===== src/rtl/fft_pkg.sv =====
// Shared definitions for the FFT controller family: sequencer state encoding
// and the width of the stage counter for a given transform size.
package fft_pkg;

  typedef enum logic [1:0] {
    ST_IDLE  = 2'd0,
    ST_RUN   = 2'd1,
    ST_DRAIN = 2'd2,
    ST_DONE  = 2'd3
  } fft_state_t;

  // The stage counter must also hold N_LOG2 itself, the value it reaches
  // after the last stage has been issued.
  function automatic int stage_width(input int n_log2);
    return $clog2(n_log2 + 1);
  endfunction

endpackage


===== src/rtl/fft_wb_delay.sv =====
// Fixed-depth shift register that aligns write-back strobes and indices with
// the complex adder output.
module fft_wb_delay #(
  parameter int WIDTH = 1,
  parameter int DEPTH = 1
) (
  input  logic             clk,
  input  logic             rst_n,
  input  logic [WIDTH-1:0] din,
  output logic [WIDTH-1:0] dout
);

  logic [WIDTH-1:0] pipe [DEPTH];

  // NOTE: every stage is reset, not just the head, because the strobe bit
  // riding in each slot must never emit a stale write after reset.
  always_ff @(posedge clk or negedge rst_n) begin
    if (!rst_n) begin
      for (int i = 0; i < DEPTH; i++) pipe[i] <= '0;
    end else begin
      pipe[0] <= din;
      for (int i = 1; i < DEPTH; i++) pipe[i] <= pipe[i-1];
    end
  end

  assign dout = pipe[DEPTH-1];

endmodule


===== src/rtl/fft_stage_sequencer.sv =====
// Radix-2 DIT address/control sequencer: walks every butterfly of every stage,
// drains the adder between stages and delays issue info to form write-back.
module fft_stage_sequencer
  import fft_pkg::*;
#(
  parameter int N_LOG2  = 4,
  parameter int ADD_LAT = 1
) (
  input  logic                             clk,
  input  logic                             rst_n,
  input  logic                             i_start,
  input  logic                             i_stall,
  output logic                             o_busy,
  output logic                             o_done,
  output logic                             o_issue,
  output logic [N_LOG2-1:0]                o_addr_a,
  output logic [N_LOG2-1:0]                o_addr_b,
  output logic [N_LOG2-2:0]                o_tw_idx,
  output logic [stage_width(N_LOG2)-1:0]   o_stage,
  output logic                             o_wr_en,
  output logic [N_LOG2-1:0]                o_wr_addr_a,
  output logic [N_LOG2-1:0]                o_wr_addr_b
);

  localparam int STAGE_W = stage_width(N_LOG2);
  localparam int K_W     = N_LOG2 - 1;
  localparam int DRAIN_W = $clog2(ADD_LAT + 1);
  localparam int WB_W    = 1 + 2 * N_LOG2;

  fft_state_t         state, state_d;
  logic [K_W-1:0]     k;
  logic [STAGE_W-1:0] s;
  logic [DRAIN_W-1:0] drain_cnt;
  logic               issue;
  logic               last_bfly;

  assign last_bfly = &k;

  // NOTE: every output of this block gets a default first, so no path can
  // leave a signal unassigned and infer a latch.
  always_comb begin
    state_d = state;
    issue   = 1'b0;
    case (state)
      ST_IDLE: if (i_start) state_d = ST_RUN;
      ST_RUN: begin
        issue = ~i_stall;
        if (issue && last_bfly) state_d = ST_DRAIN;
      end
      ST_DRAIN: begin
        if (drain_cnt == DRAIN_W'(ADD_LAT - 1))
          state_d = (s == STAGE_W'(N_LOG2)) ? ST_DONE : ST_RUN;
      end
      ST_DONE: state_d = ST_IDLE;
      default: state_d = ST_IDLE;
    endcase
  end

  // NOTE: state registers use non-blocking assignments so every flop samples
  // pre-edge values regardless of statement order.
  always_ff @(posedge clk or negedge rst_n) begin
    if (!rst_n) begin
      state     <= ST_IDLE;
      k         <= '0;
      s         <= '0;
      drain_cnt <= '0;
    end else begin
      state <= state_d;
      if (issue) k <= last_bfly ? '0 : k + 1'b1;
      if (issue && last_bfly) s <= s + 1'b1;
      else if (state == ST_DONE) s <= '0;
      drain_cnt <= (state == ST_DRAIN && state_d == ST_DRAIN) ? drain_cnt + 1'b1 : '0;
    end
  end

  // Butterfly index decode; only meaningful while s < N_LOG2, i.e. in RUN.
  logic [K_W-1:0]     pos, grp, mask, tw_raw;
  logic [N_LOG2-1:0]  a_raw, b_raw;
  logic [STAGE_W-1:0] tw_sh;

  always_comb begin
    mask   = ~({K_W{1'b1}} << s);
    pos    = k & mask;
    grp    = k >> s;
    a_raw  = ({grp, 1'b0} << s) | {1'b0, pos};
    b_raw  = a_raw | (N_LOG2'(1) << s);
    tw_sh  = STAGE_W'(N_LOG2 - 1) - s;
    tw_raw = pos << tw_sh;
  end

  logic in_run;
  assign in_run   = (state == ST_RUN);
  assign o_busy   = (state != ST_IDLE);
  assign o_done   = (state == ST_DONE);
  assign o_issue  = issue;
  assign o_stage  = s;
  assign o_addr_a = in_run ? a_raw  : '0;
  assign o_addr_b = in_run ? b_raw  : '0;
  assign o_tw_idx = in_run ? tw_raw : '0;

  logic [WB_W-1:0] wb_in, wb_out;
  assign wb_in = {o_issue, o_addr_a, o_addr_b};

  fft_wb_delay #(
    .WIDTH (WB_W),
    .DEPTH (ADD_LAT)
  ) u_wb_delay (
    .clk   (clk),
    .rst_n (rst_n),
    .din   (wb_in),
    .dout  (wb_out)
  );

  assign {o_wr_en, o_wr_addr_a, o_wr_addr_b} = wb_out;

endmodule


===== config.mk =====
export PLATFORM = ihp-sg13g2
export DESIGN_NAME = fft_stage_sequencer
export DESIGN_NICKNAME = d
export VERILOG_FILES = /design/src/rtl/fft_pkg.sv /design/src/rtl/fft_wb_delay.sv /design/src/rtl/fft_stage_sequencer.sv
export SDC_FILE = /design/constraint.sdc
export NUM_CORES = 1
export LEC_CHECK = 0
export BUFFER_PORTS_ARGS = -buffer_cell sg13g2_buf_2
export CAP_MARGIN = 20
export CORE_MARGIN = 24
export CORE_UTILIZATION = 37
export DETAILED_ROUTE_END_ITERATION = 6
export PLACE_DENSITY = 0.69
export SLEW_MARGIN = 10
export SYNTH_ARGS = -nofsm -noshare
export SYNTH_HDL_FRONTEND = slang
export SYNTH_HIERARCHICAL = 1
export SYNTH_SLANG_ARGS = --single-unit

===== constraint.sdc =====
create_clock -name clk -period 1.5 [get_ports clk]
set_clock_uncertainty 0.2 [all_clocks]
set_input_delay 0.15 -clock clk [delete_from_list [all_inputs] [get_ports clk]]
set_output_delay 0.15 -clock clk [all_outputs]
set_load 0.03 [all_outputs]

===== ihp-sg13g2_excerpts/config.mk =====
# Excerpt of ihp-sg13g2/config.mk
# The design's config.mk overrides what is set with ?=.
export DONT_USE_CELLS += \
sg13g2_lgcp_1 \
sg13g2_sighold \
sg13g2_slgcp_1 \
sg13g2_dfrbp_2
export IO_PLACER_V ?= Metal2
export IO_PLACER_H ?= Metal3
export MIN_ROUTING_LAYER    ?= Metal2
export MAX_ROUTING_LAYER    ?= Metal5

===== ihp-sg13g2_excerpts/tech.lef =====
# Excerpt of ihp-sg13g2/lef/sg13g2_tech.lef
LAYER Metal1
  TYPE ROUTING ;
  DIRECTION HORIZONTAL ;
  PITCH 0.42 ;
  WIDTH 0.16 ;
END Metal1
LAYER Metal2
  TYPE ROUTING ;
  DIRECTION VERTICAL ;
  PITCH 0.48 ;
  WIDTH 0.20 ;
END Metal2
LAYER Metal3
  TYPE ROUTING ;
  DIRECTION HORIZONTAL ;
  PITCH 0.42 ;
  WIDTH 0.20 ;
END Metal3
LAYER Metal4
  TYPE ROUTING ;
  DIRECTION VERTICAL ;
  PITCH 0.48 ;
  WIDTH 0.20 ;
END Metal4
LAYER Metal5
  TYPE ROUTING ;
  DIRECTION HORIZONTAL ;
  PITCH 0.42 ;
  WIDTH 0.20 ;
END Metal5
# Excerpt of ihp-sg13g2/lef/sg13g2_stdcell.lef
SITE CoreSite
  CLASS CORE ;
  SIZE 0.48 BY 3.78 ;
END CoreSite

===== ihp-sg13g2_excerpts/setRC.tcl =====
# Excerpt of ihp-sg13g2/setRC.tcl
# kohm/um and pF/um, for estimates until the routed wires are extracted.
set_layer_rc -layer Metal2 -resistance 2.53519E-03 -capacitance 1.69121E-04
set_layer_rc -layer Metal3 -resistance 1.54329E-03 -capacitance 1.82832E-04
set_layer_rc -layer Metal4 -resistance 6.31424E-04 -capacitance 1.66454E-04
set_layer_rc -layer Metal5 -resistance 6.84051E-04 -capacitance 8.57431E-05
set_wire_rc -signal -resistance 2.07259E-03 -capacitance 1.73072E-04
set_wire_rc -clock -resistance 2.48603E-03 -capacitance 1.44812E-04

===== ihp-sg13g2_excerpts/cells.lib =====
/* An excerpt, not the whole library; the values are those that the flow read. It holds, for a
   selection of cell families, the type with the most total area after synthesis of run 1. It also
   covers part of the worst setup path after synthesis of run 1. Delay tables are given for some
   arcs of that path, cut to the rows and columns near its slews and loads. Of an arc's conditions,
   only those that set its delay on the path are kept. Everything else is left out. */
/* ihp-sg13g2/lib/sg13g2_stdcell_typ_1p20V_25C.lib */
library (sg13g2_stdcell_typ_1p20V_25C) {
  delay_model : table_lookup;
  capacitive_load_unit (1,pf);
  leakage_power_unit : "1pW";
  time_unit : "1ns";
  voltage_unit : "1V";
  nom_temperature : 25;
  nom_voltage : 1.2;
  operating_conditions (sg13g2_stdcell_typ_1p20V_25C) {
    process : 1;
    temperature : 25;
    voltage : 1.2;
  }
  lu_table_template (TIMING_DELAY_7x7ds1) {
    variable_1 : input_net_transition;
    variable_2 : total_output_net_capacitance;
  }
  cell (sg13g2_a221oi_1) {
    area : 14.5152;
    pin (Y) {
      direction : "output";
      function : "!((A1*A2)+(B1*B2)+C1)";
      timing () {
        related_pin : "B1";
        timing_sense : negative_unate;
        timing_type : combinational;
        when : "(A1 * !A2 * B2 * !C1)";
        cell_rise (TIMING_DELAY_7x7ds1) {
          index_1 ("0.0186, 0.0966");
          index_2 ("0.0234, 0.039, 0.0648");
          values ( \
            "0.296232, 0.433787, 0.660945", \
            "0.32595, 0.464102, 0.691878" \
          );
        }
      }
    }
    pin (A1) {
      direction : "input";
      capacitance : 0.00296655;
    }
    pin (A2) {
      direction : "input";
      capacitance : 0.00300247;
    }
    pin (B1) {
      direction : "input";
      capacitance : 0.00292453;
    }
    pin (B2) {
      direction : "input";
      capacitance : 0.00302059;
    }
    pin (C1) {
      direction : "input";
      capacitance : 0.0028559;
    }
  }
  cell (sg13g2_buf_4) {
    area : 14.5152;
    pin (X) {
      direction : "output";
      function : "A";
      timing () {
        related_pin : "A";
        timing_sense : positive_unate;
        timing_type : combinational;
        cell_rise (TIMING_DELAY_7x7ds1) {
          index_1 ("0.174, 0.3294");
          index_2 ("0.001, 0.0936");
          values ( \
            "0.142069, 0.221334", \
            "0.186016, 0.270647" \
          );
        }
      }
    }
    pin (A) {
      direction : "input";
      capacitance : 0.00370215;
    }
  }
  cell (sg13g2_buf_8) {
    area : 23.5872;
    cell_leakage_power : 692.69;
    pin (X) {
      direction : "output";
      function : "A";
    }
    pin (A) {
      direction : "input";
      capacitance : 0.00856578;
    }
  }
  cell (sg13g2_dfrbpq_1) {
    area : 48.9888;
    cell_leakage_power : 510.516;
    pin (Q) {
      direction : "output";
      function : "IQ";
      timing () {
        related_pin : "CLK";
        timing_sense : non_unate;
        timing_type : rising_edge;
        cell_rise (TIMING_DELAY_7x7ds1) {
          index_1 ("0.0186, 0.0966");
          index_2 ("0.039, 0.0648");
          values ( \
            "0.264872, 0.336742", \
            "0.303134, 0.374646" \
          );
        }
      }
    }
    pin (CLK) {
      direction : "input";
      capacitance : 0.00276968;
    }
    pin (D) {
      direction : "input";
      capacitance : 0.00141962;
    }
    pin (RESET_B) {
      direction : "input";
      capacitance : 0.00508666;
    }
    ff (IQ,IQN) {
      clear : "RESET_B'";
      clocked_on : "CLK";
      next_state : "D";
    }
  }
  cell (sg13g2_nor2_1) {
    area : 7.2576;
    pin (Y) {
      direction : "output";
      function : "!(A+B)";
      timing () {
        related_pin : "A";
        timing_sense : negative_unate;
        timing_type : combinational;
        cell_fall (TIMING_DELAY_7x7ds1) {
          index_1 ("0.0186, 0.0966");
          index_2 ("0.001, 0.0234");
          values ( \
            "0.025147, 0.0766595", \
            "0.0514367, 0.123247" \
          );
        }
      }
    }
    pin (A) {
      direction : "input";
      capacitance : 0.00304068;
    }
    pin (B) {
      direction : "input";
      capacitance : 0.00291906;
    }
  }
  cell (sg13g2_o21ai_1) {
    area : 9.072;
    cell_leakage_power : 126.64;
    pin (Y) {
      direction : "output";
      function : "!((A1+A2)*B1)";
    }
    pin (A1) {
      direction : "input";
      capacitance : 0.00337155;
    }
    pin (A2) {
      direction : "input";
      capacitance : 0.0033406;
    }
    pin (B1) {
      direction : "input";
      capacitance : 0.00320963;
    }
  }
}

### Yosys cells after proc, flatten, opt, wreduce, memory -nomap -nowiden

Cells that the tools add are included.

| word-level totals | value |
|---|---|
| flip-flop bits (word level) | 18 |
| bits in latches | 0 |
| RAM bits | 0 |
| memory bits (read-only) | 0 |
| bits of input ports | 4 |
| output and inout bits | 26 |
| memories | 0 |

| operators by class | value |
|---|---|
| add/subtract/negate cells | 4 |
| $mul | 0 |
| div/mod/pow operators | 0 |
| order comparisons | 0 |
| equal/unequal tests | 5 |
| shift operators | 5 |
| mux-type cells | 13 |
| bitwise operators | 5 |
| reduce and logical (&&, ||, !) cells | 7 |

Operators with widths:

| operator | count |
|---|---|
| $mux 3 | 4 |
| $mux 2 | 4 |
| $mux 4 | 2 |
| $pmux 2 s4 | 1 |
| $add 3x1->3 const B | 2 |
| $eq 2x2->1 const B | 3 |
| $or 4x3->4 | 1 |
| $or 4x4->4 | 1 |
| $reduce_bool 2->1 | 2 |
| $shl 1x3->4 const A | 1 |
| $shl 4x3->4 | 1 |
| $and 3x3->3 | 1 |
| $eq 3x3->1 const B | 1 |
| $logic_and 1x1->1 | 3 |
| $not 3->3 | 1 |
| $reduce_and 3->1 | 1 |
| $shl 3x3->3 | 1 |
| $shl 3x3->3 const A | 1 |
| $shr 3x3->3 | 1 |
| $sub 2x3->3 const A | 1 |
| $eq 2x1->1 const B | 1 |
| $logic_not 2->1 | 1 |
| $mux 1 | 2 |
| $add 1x1->1 const B | 1 |
| $not 1->1 | 1 |

### Depth between registers and ports, before layout

Gate-level depths: netlist of run 1.

| logic depth | value |
|---|---|
| word-level depth | 7 |
| mapped depth | 6 |
| depth with buffers taken out | 4 |

### Cells and area by module

Netlist of run 1, hierarchy kept.

By module, submodules not included:

| module | instances | cells an instance | area each (µm²) | sequential area each (µm²) |
|---|---|---|---|---|
| fft_stage_sequencer | 1 | 77 | 1146.6 | 391.9 |
| fft_wb_delay | 1 | 9 | 440.9 | 440.9 |

### Worst setup path after synthesis of run 1

Ideal clock, no wire load.

| path | value |
|---|---|
| kind | register to register |
| from | register s[1] (netlist: o_stage[1]) |
| to | register u_wb_delay.pipe (netlist bit u_wb_delay/dout[2]) |
| library setup time | 0.257 ns |
| arrival time | 0.900 ns |
| required time | 1.043 ns |
| path slack | 0.143 ns |
| cell stages (with the launch flop) | 4 |
| buffers on the path | 1 |
| cell sequence | dfrbpq_1 buf_4 nor2_1 a221oi_1 |

| between the ends | value |
|---|---|
| longest elaborated chain between the ends | 6 |

RTL lines:

| item | line | RTL |
|---|---|---|
| start: declaration | fft_stage_sequencer.sv:32 | `logic [STAGE_W-1:0] s;` |
| start signal: assignment | fft_stage_sequencer.sv:70 | `if (issue && last_bfly) s <= s + 1'b1;` |
| branches (longest 4 deep; another with $shl 4x3->4) | n/a |  |
| $or 4x4->4 * | fft_stage_sequencer.sv:86 | `b_raw = a_raw \| (N_LOG2'(1) << s);` |
| $mux 4 * | fft_stage_sequencer.sv:98 | `assign o_addr_b = in_run ? b_raw : '0;` |
| via o_addr_b[2] | fft_stage_sequencer.sv:17 | `output logic [N_LOG2-1:0] o_addr_b,` |
| end: declaration | fft_wb_delay.sv:13 | `logic [WIDTH-1:0] pipe [DEPTH];` |

Mark *: on every way through the listed nets, which the timed path passes.
A chain may end at the register's enable or synchronous reset.

### Worst setup path in the final report of run 1

| path | value |
|---|---|
| from | register s[1] (netlist: o_stage[1]) |
| to | output port o_tw_idx[2] |

| between the ends | value |
|---|---|
| longest elaborated chain between the ends | 5 |

RTL lines:

| item | line | RTL |
|---|---|---|
| $shl 3x3->3 | fft_stage_sequencer.sv:82 | `mask = ~({K_W{1'b1}} << s);` |
| $not 3->3 | fft_stage_sequencer.sv:82 |  |
| $and 3x3->3 | fft_stage_sequencer.sv:83 | `pos = k & mask;` |
| $shl 3x3->3 * | fft_stage_sequencer.sv:88 | `tw_raw = pos << tw_sh;` |
| $mux 3 * | fft_stage_sequencer.sv:99 | `assign o_tw_idx = in_run ? tw_raw : '0;` |
| end: declaration | fft_stage_sequencer.sv:18 | `output logic [N_LOG2-2:0] o_tw_idx,` |

Every way passes the cells marked *; elsewhere a longest branch is shown, timed or not.

### Use of the excerpt's cells after synthesis of run 1

Instances and area:

| cell type | count | area (µm²) |
|---|---|---|
| dfrbpq_1 | 17 | 832.8 |
| buf_8 | 3 | 70.8 |
| o21ai_1 | 7 | 63.5 |
| nor2_1 | 7 | 50.8 |
| a221oi_1 | 1 | 14.5 |
| buf_4 | 1 | 14.5 |
| types not in the excerpt (20) | 50 | 540.6 |
| total | 86 | 1587.5 |

### Worst setup path after synthesis of run 1, arc by arc

Ideal clock, no wire load.

| launch | value |
|---|---|
| kind | register to register |
| launch clock arrival | 0.0000 ns |

Arc by arc:

| cell type | pins | transitions | slew at the input (ns) | output load (pF) | cell delay (ns) | output arrival (ns) |
|---|---|---|---|---|---|---|
| dfrbpq_1 | CLK to Q | rise to rise | 0.0000 | 0.0474 | 0.2791 | 0.2791 |
| buf_4 | A to X | rise to rise | 0.1991 | 0.0300 | 0.1743 | 0.4534 |
| nor2_1 | A to Y | rise to fall | 0.0540 | 0.0090 | 0.0586 | 0.5120 |
| a221oi_1 | B1 to Y | fall to rise | 0.0731 | 0.0314 | 0.3878 | 0.8998 |

| end of the path | value |
|---|---|
| arrival time | 0.8998 ns |
| required time | 1.0431 ns |
| path slack | 0.1432 ns |

==> impl_metrics.ini, run 1 <==
[floorplan]
die_y_um = 114
die-area_um2 = 12900
tapCellCount = 0
pin_count = 30
rows = 16
die_w_um = 114
floorplan.initialDensity = 0.402
coreArea_um2 = 3950

[clock_tree]
clk_pin_slew_ps = 50
cts_setup_buffers = 0
clockRootBuffer = buf_2
cts_tree = done
cts.htree.levels = 2
cts_num_sinks = 17
clk_path_buf_depth = 2
clk_latency_ps = 190
cts_made_buffers = 5

[setup_path]
crit_family = buffers and inverters
crit_path_start_kind = register
max_stage_delay_ps = 250
cp_data_required_time_ps = 1150
worst-setup-path-type = reg2out
crit_arrival_ps = 1050
cp_cell_sequence = buf_1 > mux2_1 > a22oi_1 > nor2b_1 > buf_2
path_max_fanout = 8
cpMaxStageDelayCell = dfrbpq_1
crit_buf_inv = 2
endpoint_kind = output port

[global_route]
first_global_vias = 708
grt_overflow = 0
busiest_layer = Metal2
antenna_found_initial = 0
grt_pass1_wl_mm = 4.81
use_metal3 = 0.0584
gr-usage-metal4 = 0
gr-usage-metal2 = 0.0903
globalRouteTotalUtil = 0.0362
grt_start_max_net_pins = 9

[drt]
drt_iter0_drc = 82
wl_metal3_mm = 1.50
metal2_length_mm = 1.70
dr.pass1.iters = 4
metal4WireLength_um = 31
ant_nets = 0
avgRoutedWirePerCell_um = 24.9
route.vias.total = 747
drc = 0
routed_wl_mm = 3.23
routed_via_density = 5.75

[logic_synthesis]
syn_inst = 86
synth_fp_nets = 90
ys_ff_latch = 17
ys_seq_area_frac = 0.525
netlist_area_um2 = 1590
synth_top_area_frac = 0.525
synth_cell_type_count = 26
synthFlopType = dfrbpq_1
ys.warnings.count = 4
syn_avg_cell_area_um2 = 18.5
yosys.area.top_type = dfrbpq_1
synth_area_leaders = dfrbpq_1 (52%), buf_8 (4.5%), o21ai_1 (4.0%)

[sta]
fin_crit_ps = 1400
slew_viol_final = 0
slew_headroom = 0.918
setup-tns-final_ps = 0
drv_fanout = 0
finalSetupViolations = 0
worst_pin_slew_ps = 207
holdWs_ps = 166
fin_ws_ps = 101
max_freq_mhz = 715
grt_setup_unrepaired = no
fin_crit_sh = 0.933
hold_viol = 0

[place]
gp_congestion = 0.507
dp.cells = 119
preCtsSetupSlack_ps = 308
hpwl_mm = 2.54
portBuffers = 29

[status]
outcome = completed

[power]
switching_share = 0.380
intPower_mw = 1.28
p_seq_frac = 0.463
vdd_drop_max_uv = 3790
power_mw = 2.07
p_per_area_nw_per_um2 = 1090
leakage_nw = 138
power.share.combinational = 0.451
p_clk_frac = 0.085
p_switching_uw = 786

[final_layout]
drive_gt1_frac = 0.292
final_cells = 130
syn2layout_area_growth_pct = 19.4
final_net_count = 133
n_antenna_cell = 0

[job]
cap_violations = 0

[min_path]
hp-class = reg2reg
-- per-stage QoR --
step,util,area (µm²)
CTS,0.480,1900
global route,0.480,1900
finish,0.480,1900
global placement,0.452,1790
detailed placement,0.452,1790
floorplan,-,1590
-- state kept, by name (all words and copies together) (netlist names) --
name             cells
k                    3
o_stage              3
state                2
u_wb_delay/dout      9
-- path summary, 6_finish.rpt --
kind                                                      to  slack [ps]                    from  cells after the start
max in group asynchronous       u_wb_delay/dout[6]$_DFF_PN0_         500                   rst_n                      3
min in group asynchronous       u_wb_delay/dout[2]$_DFF_PN0_         330                   rst_n                      2
worst min register to register              k[2]$_DFFE_PN0P_         170        k[2]$_DFFE_PN0P_                      1
worst max-delay path                             o_tw_idx[2]         100  o_stage[1]$_DFFE_PN0P_                      5
worst max register to register        o_stage[0]$_DFFE_PN0P_         330  o_stage[0]$_DFFE_PN0P_                      4
worst min-delay path                        k[2]$_DFFE_PN0P_         170        k[2]$_DFFE_PN0P_                      1
-- worst reg2reg max path, stage by stage, from the launching register on --
cell      delay (ps)
dfrbpq_1         250
buf_1            160
buf_1            150
mux2_1           180
o21ai_1           90
-- kinds of logic after synthesis --
| family | Yosys count | synth area share |
|---|---|---|
| xor gates and xnor gates | 3 | 0.0274 |
| DFF | 17 | 0.525 |
| muxes | 3 | 0.0343 |
| AOI/OAI and AO/OA | 15 | 0.0925 |
| and+or+nand+nor | 39 | 0.225 |
| buffers and inverters | 9 | 0.0960 |
-- cells in the final DEF (no fill, tap or decap), types with 4 or more instances in the layout --
cell type	n
inv_1	7
o21ai_1	7
nor2_1	7
dfrbpq_1	17
buf_2	34
nor3_1	4
nand2b_1	4
buf_1	9
nor2b_1	4
nand2_1	6
a21oi_1	4
-- metal layers --
layer | part of all wire | up-vias
Metal1 | - | 392
Metal2 | 0.53 | 347
Metal5 | 0 | -
Metal3 | 0.46 | 8
Metal4 | 0.0096 | 0
-- synthesized netlist by cell type (2+ instances only) --
| master | number |
|---|---|
| a21oi_1 | 4 |
| a22oi_1 | 3 |
| dfrbpq_1 | 17 |
| nand2b_1 | 4 |
| and2_1 | 3 |
| nor2b_1 | 4 |
| nor3_1 | 4 |
| inv_1 | 4 |
| nand3_1 | 3 |
| mux2_1 | 3 |
| o21ai_1 | 7 |
| buf_8 | 3 |
| xnor2_1 | 2 |
| nand2_1 | 6 |
| and3_1 | 2 |
| nor2_1 | 7 |
-- power by group through the flow --
| stage | registers, mW | clock network, mW | logic, mW |
|---|---|---|---|
| after detailed placement | 0.970 | 0 | 0.947 |
| after global placement | 0.967 | 0 | 0.934 |
| after floorplan | 1.06 | 0 | 0.597 |
| after CTS | 0.962 | 0.179 | 0.953 |
| final | 0.959 | 0.176 | 0.934 |
| after global routing | 0.978 | 0.199 | 1.01 |
-- cell type report --
class                      count  area, µm²
clock buffer                   5       45.4
clock inverter                 3       16.3
fill                         239       2050
inverter                       4       21.8
multi-input combinational     60        602
sequential                    17        833
timing repair buffer          41        377
-- timing repair --
item | in CTS | in global routing
resized for setup | 0 | 0
endpoints found under the hold margin | 7 | 0
hold buffers | 3 | 0
Note: power is estimated with default switching activity, not from simulation.
==> run 2: changes to the inputs <==
Settings changed: BUFFER_PORTS_ARGS -buffer_cell sg13g2_buf_2 to not set, DONT_BUFFER_PORTS set to 1, PLACE_DENSITY 0.69 to not set.
==> run 2 against run 1 <==
  * Hold slack got worse by 0.93 ps
  * Global-route usage rose by 0.065 points
  * Critical path depth is the same
  * Die area unchanged
  * Final area shrank 9.6%
  * Highest routed layer unchanged
==> impl_metrics.ini, run 2 (synthesized netlist as in run 1, its figures left out) <==
[status]
outcome = completed

[sta]
drv_fanout = 0
fin_ws_ps = 97.6
slew_viol_final = 0
fin_crit_sh = 0.935
finalSetupViolations = 0
max_freq_mhz = 713
fin_crit_ps = 1400
worst_pin_slew_ps = 234
hold_viol = 0
slew_headroom = 0.907
setup-tns-final_ps = 0

[job]
cap_violations = 0

[clock_tree]
clk_latency_ps = 190
clk_pin_slew_ps = 60
cts_tree = done
cts.htree.levels = 2
clk_path_buf_depth = 2
clockRootBuffer = buf_2
cts_num_sinks = 17
cts_made_buffers = 5

[drt]
routed_wl_mm = 3.27
drt_iter0_drc = 110
ant_nets = 0
routed_via_density = 6.14
dr.pass1.iters = 4
route.vias.total = 675
drc = 0
avgRoutedWirePerCell_um = 29.7

[setup_path]
crit_path_start_kind = register
crit_arrival_ps = 1050
path_max_fanout = 8
endpoint_kind = output port
max_stage_delay_ps = 280
crit_buf_inv = 1
worst-setup-path-type = reg2out
cp_data_required_time_ps = 1150
cp_cell_sequence = nand2_1 > nand2b_1 > a22oi_1 > nor2_1 > buf_1
cpMaxStageDelayCell = dfrbpq_1
crit_family = simple AND/OR/NAND/NOR gates

[global_route]
antenna_found_initial = 0
gr-usage-metal2 = 0.0914
globalRouteTotalUtil = 0.0369
grt_pass1_wl_mm = 4.87
first_global_vias = 699
busiest_layer = Metal2
grt_overflow = 0
grt_start_max_net_pins = 18
gr-usage-metal4 = 0
use_metal3 = 0.0598

[place]
preCtsSetupSlack_ps = 249
portBuffers = 0
hpwl_mm = 2.43
gp_congestion = 0.515
dp.cells = 97

[floorplan]
rows = 16
die-area_um2 = 12900
tapCellCount = 0
pin_count = 30
die_w_um = 114
die_y_um = 114
floorplan.initialDensity = 0.402
coreArea_um2 = 3950

[power]
power_mw = 1.97
vdd_drop_max_uv = 3850
p_per_area_nw_per_um2 = 1150
leakage_nw = 147

[final_layout]
largest_register_ffs = 9
n_antenna_cell = 0
ff_latch_area_um2 = 836
syn2layout_area_growth_pct = 8.00
drive_gt1_frac = 0.136
final_net_count = 113
final_cells = 110
fill_cells = 247
multi_input_area_um2 = 610
final_cell_mix = buf_1 (15), dfrbpq_1 (15), buf_2 (8)

[min_path]
hp-class = reg2reg
run 2: changes by cell type in the layout (fill, tap and decap cells not counted):
cell      previous run  this run
dfrbpq_1            17        15
buf_2               34         8
buf_1                9        15
nor3_2               0         1
dfrbpq_2             0         2
nor3_1               4         3
run 2: where the power goes:
group | switching [mW] | internal [mW] | total (mW)
combinational | 0.459 | 0.252 | 0.711
sequential | 0.211 | 0.868 | 1.08
clock | 0.103 | 0.0722 | 0.175
run 2: repair_timing:
item,CTS,global route
setup endpoints to repair,0,5
hold buffers,3,0
hold endpoints to repair,24,0
setup buffers,0,0
resized for setup,0,6
run 2: path summary, 6_finish.rpt:
check | end | depth (start not counted) | from | slack, ps
max | o_addr_a[2] | 5 | o_stage[0]$_DFFE_PN0P_ | 100
min | k[2]$_DFFE_PN0P_ | 1 | k[2]$_DFFE_PN0P_ | 170
max reg2reg | o_stage[0]$_DFFE_PN0P_ | 4 | k[1]$_DFFE_PN0P_ | 350
min reg2reg | k[2]$_DFFE_PN0P_ | 1 | k[2]$_DFFE_PN0P_ | 170
max in group asynchronous | u_wb_delay/dout[1]$_DFF_PN0_ | 2 | rst_n | 510
min in group asynchronous | u_wb_delay/dout[5]$_DFF_PN0_ | 1 | rst_n | 300
run 2: routing by layer:
| metal | wire (µm) | vias to the layer above |
|---|---|---|
| Metal5 | 0 | - |
| Metal2 | 1560 | 304 |
| Metal3 | 1600 | 19 |
| Metal4 | 108 | 0 |
| Metal1 | - | 352 |
run 2: worst register-to-register path: cells and delay by family, from the launching register on:
family,cells,stage delay (ps)
AOI/OAI and AO/OA,1,90
DFF,1,260
muxes,1,150
and+or+nand+nor,2,320
run 2: final cells by class:
| type | count | share of cell area |
|---|---|---|
| flip-flops and latches | 17 | 0.488 |
| multi-input cells | 60 | 0.356 |
| repair buffers | 21 | 0.108 |
| clock buffers | 5 | 0.0265 |
| inverters | 4 | 0.0127 |
| clock inverters | 3 | 0.00952 |
run 2: through the flow:
step                      hold slack [ps]  area (µm²)   util
after floorplan                      47.0        1590      -
after global placement               59.1        1570  0.398
after detailed placement             59.2        1570  0.398
after CTS                             166        1680  0.426
after global routing                  195        1710  0.434
final                                 165        1710  0.434
==> run 3: changes to the inputs <==
Clock period 1.5 ns to 1.48 ns, I/O delays scaled along.
==> run 3 against run 2 <==
  * Hold slack barely moved
  * Via count rose by 1.0%
  * Global-route usage is 0.39 points lower
  * Sequential cell count stayed put
  * Final area up 1.2%
  * Die area unchanged
  * Sequential power about the same
  * First-iteration DRC count decreased by 38%
  * Final cell count grew 3.6%
  * Critical path type unchanged
  * Largest cell class unchanged
  * Highest routed layer unchanged
==> impl_metrics.ini, run 3 (synthesized netlist as in run 1, its figures left out) <==
[final_layout]
drive_gt1_frac = 0.114
final_cell_area_um2 = 1730
largest_register_ffs = 9
syn2layout_area_growth_pct = 9.26
n_antenna_cell = 0
final_cell_mix = buf_1 (18), dfrbpq_1 (17), buf_2 (9)
final_common_cell = buf_1
final_net_count = 117

[drt]
routed_wl_mm = 3.06
ant_nets = 0
route.vias.total = 682
metal2_length_mm = 1.38
drc = 0
metal4WireLength_um = 40
drt_iter0_drc = 68
avgRoutedWirePerCell_um = 26.8
dr.pass1.iters = 4
wl_metal3_mm = 1.64
routed_via_density = 5.98

[setup_path]
crit_family = buffers and inverters
reg2reg_to = o_stage[0]$_DFFE_PN0P_
endpoint_kind = output port
crit_path_start_kind = register
reg2reg_depth = 4
path_depth = 4
crit_buf_inv = 2
critical_path.startpoint = state[0]$_DFF_PN0_
cp_cell_sequence = nand2b_2 > buf_1 > nor3_1 > buf_1
max_stage_delay_ps = 260
crit_arrival_ps = 1010
cpMaxStageDelayCell = dfrbpq_1
crit_end = o_addr_b[3]
cp_data_required_time_ps = 1130
worst-setup-path-type = reg2out
cp_common_cell = buf_1
r2r_start = o_stage[0]$_DFFE_PN0P_
path_max_fanout = 7
r2r_setup_slack_ps = 300

[global_route]
first_global_vias = 666
globalRouteTotalUtil = 0.0330
grt_overflow = 0
antenna_found_initial = 0
grt_pass1_wl_mm = 4.38
grt_start_max_net_pins = 18

[status]
outcome = completed

[sta]
fin_crit_ps = 1360
slew_viol_final = 0
worst_pin_slew_ps = 222
slew_headroom = 0.912
hold_viol = 0
setup-tns-final_ps = 0
drv_fanout = 0
finalSetupViolations = 0
fin_crit_sh = 0.917
grt_setup_unrepaired = no
fin_ws_ps = 123
max_freq_mhz = 737

[place]
portBuffers = 0
hpwl_mm = 2.30
gp_congestion = 0.513
dpl_cell_area_um2 = 1580
preCtsSetupSlack_ps = 305

[job]
cap_violations = 0

[floorplan]
coreArea_um2 = 3950
die_y_um = 114
tapCellCount = 0
die-area_um2 = 12900
floorplan.initialDensity = 0.402
rows = 16
die_w_um = 114
pin_count = 30

[clock_tree]
cts.htree.levels = 2
cts_tree = done
clk_latency_ps = 190
clk_path_buf_depth = 2
clk_pin_slew_ps = 60
cts_num_sinks = 17
clockRootBuffer = buf_2
cts_made_buffers = 5

[power]
p_per_area_nw_per_um2 = 1150
leakage_nw = 146
vdd_drop_max_uv = 4520

[min_path]
hp-class = reg2reg
hold_depth = 1
==> run 3: cell types whose count changed in the layout (fill, tap and decap cells not counted), sizes merged <==
| cell | before | now |
|---|---|---|
| buf | 23 | 27 |
==> run 3: repair_timing <==
item | 4_1_cts | 5_1_grt
gates resized for setup | 0 | 2
endpoints found under the hold margin | 24 | 0
setup buffers | 0 | 3
hold buffers | 3 | 0
endpoints found under the setup margin | 0 | 4
==> run 3: stage by stage <==
step / cells / util / total power [mW] / hold WS [ps]
global placement: 98 / 0.401 / 1.80 / 56.8
detailed placement: 98 / 0.401 / 1.80 / 56.3
CTS: 109 / 0.429 / 1.99 / 159
global route: 114 / 0.439 / 2.12 / 182
floorplan: 86 / - / 1.68 / 45.0
finish: 114 / 0.439 / 1.99 / 165
==> run 3: report_power, final <==
group          internal (mW)  total, mW  switching [mW]
clock                 0.0730      0.176           0.102
combinational          0.275      0.739           0.464
sequential             0.876       1.07           0.199
total                   1.22       1.99           0.765
==> run 3: worst reg2reg max path, delay by kind of cell, from the launching register on <==
kind	cells	stage delay, ps
AOI/OAI and AO/OA	1	90
buffers and inverters	2	340
DFF	1	240
muxes	1	190
==> run 3: cell type report <==
class | count | area (µm²)
timing repair buffer | 25 | 216
clock buffer | 5 | 45.4
inverter | 4 | 21.8
sequential | 17 | 833
fill | 245 | 2210
clock inverter | 3 | 16.3
multi-input combinational | 60 | 602
==> run 3: worst min-delay path by stage <==
stage	slack, ps	startpoint	endpoint
3_3_place_gp	60	rst_n	state[1]$_DFF_PN0_
5_1_grt	180	k[2]$_DFFE_PN0P_	k[2]$_DFFE_PN0P_
3_5_place_dp	60	rst_n	state[1]$_DFF_PN0_
2_1_floorplan	50	rst_n	k[0]$_DFFE_PN0P_
6_report	160	k[2]$_DFFE_PN0P_	k[2]$_DFFE_PN0P_
4_1_cts	160	k[2]$_DFFE_PN0P_	k[2]$_DFFE_PN0P_
==> run 3: per-layer routing <==
layer,track usage,vias up,share of wire
Metal5,0,-,0
Metal1,-,357,-
Metal2,0.0754,312,0.45
Metal4,0,0,0.013
Metal3,0.0584,13,0.54
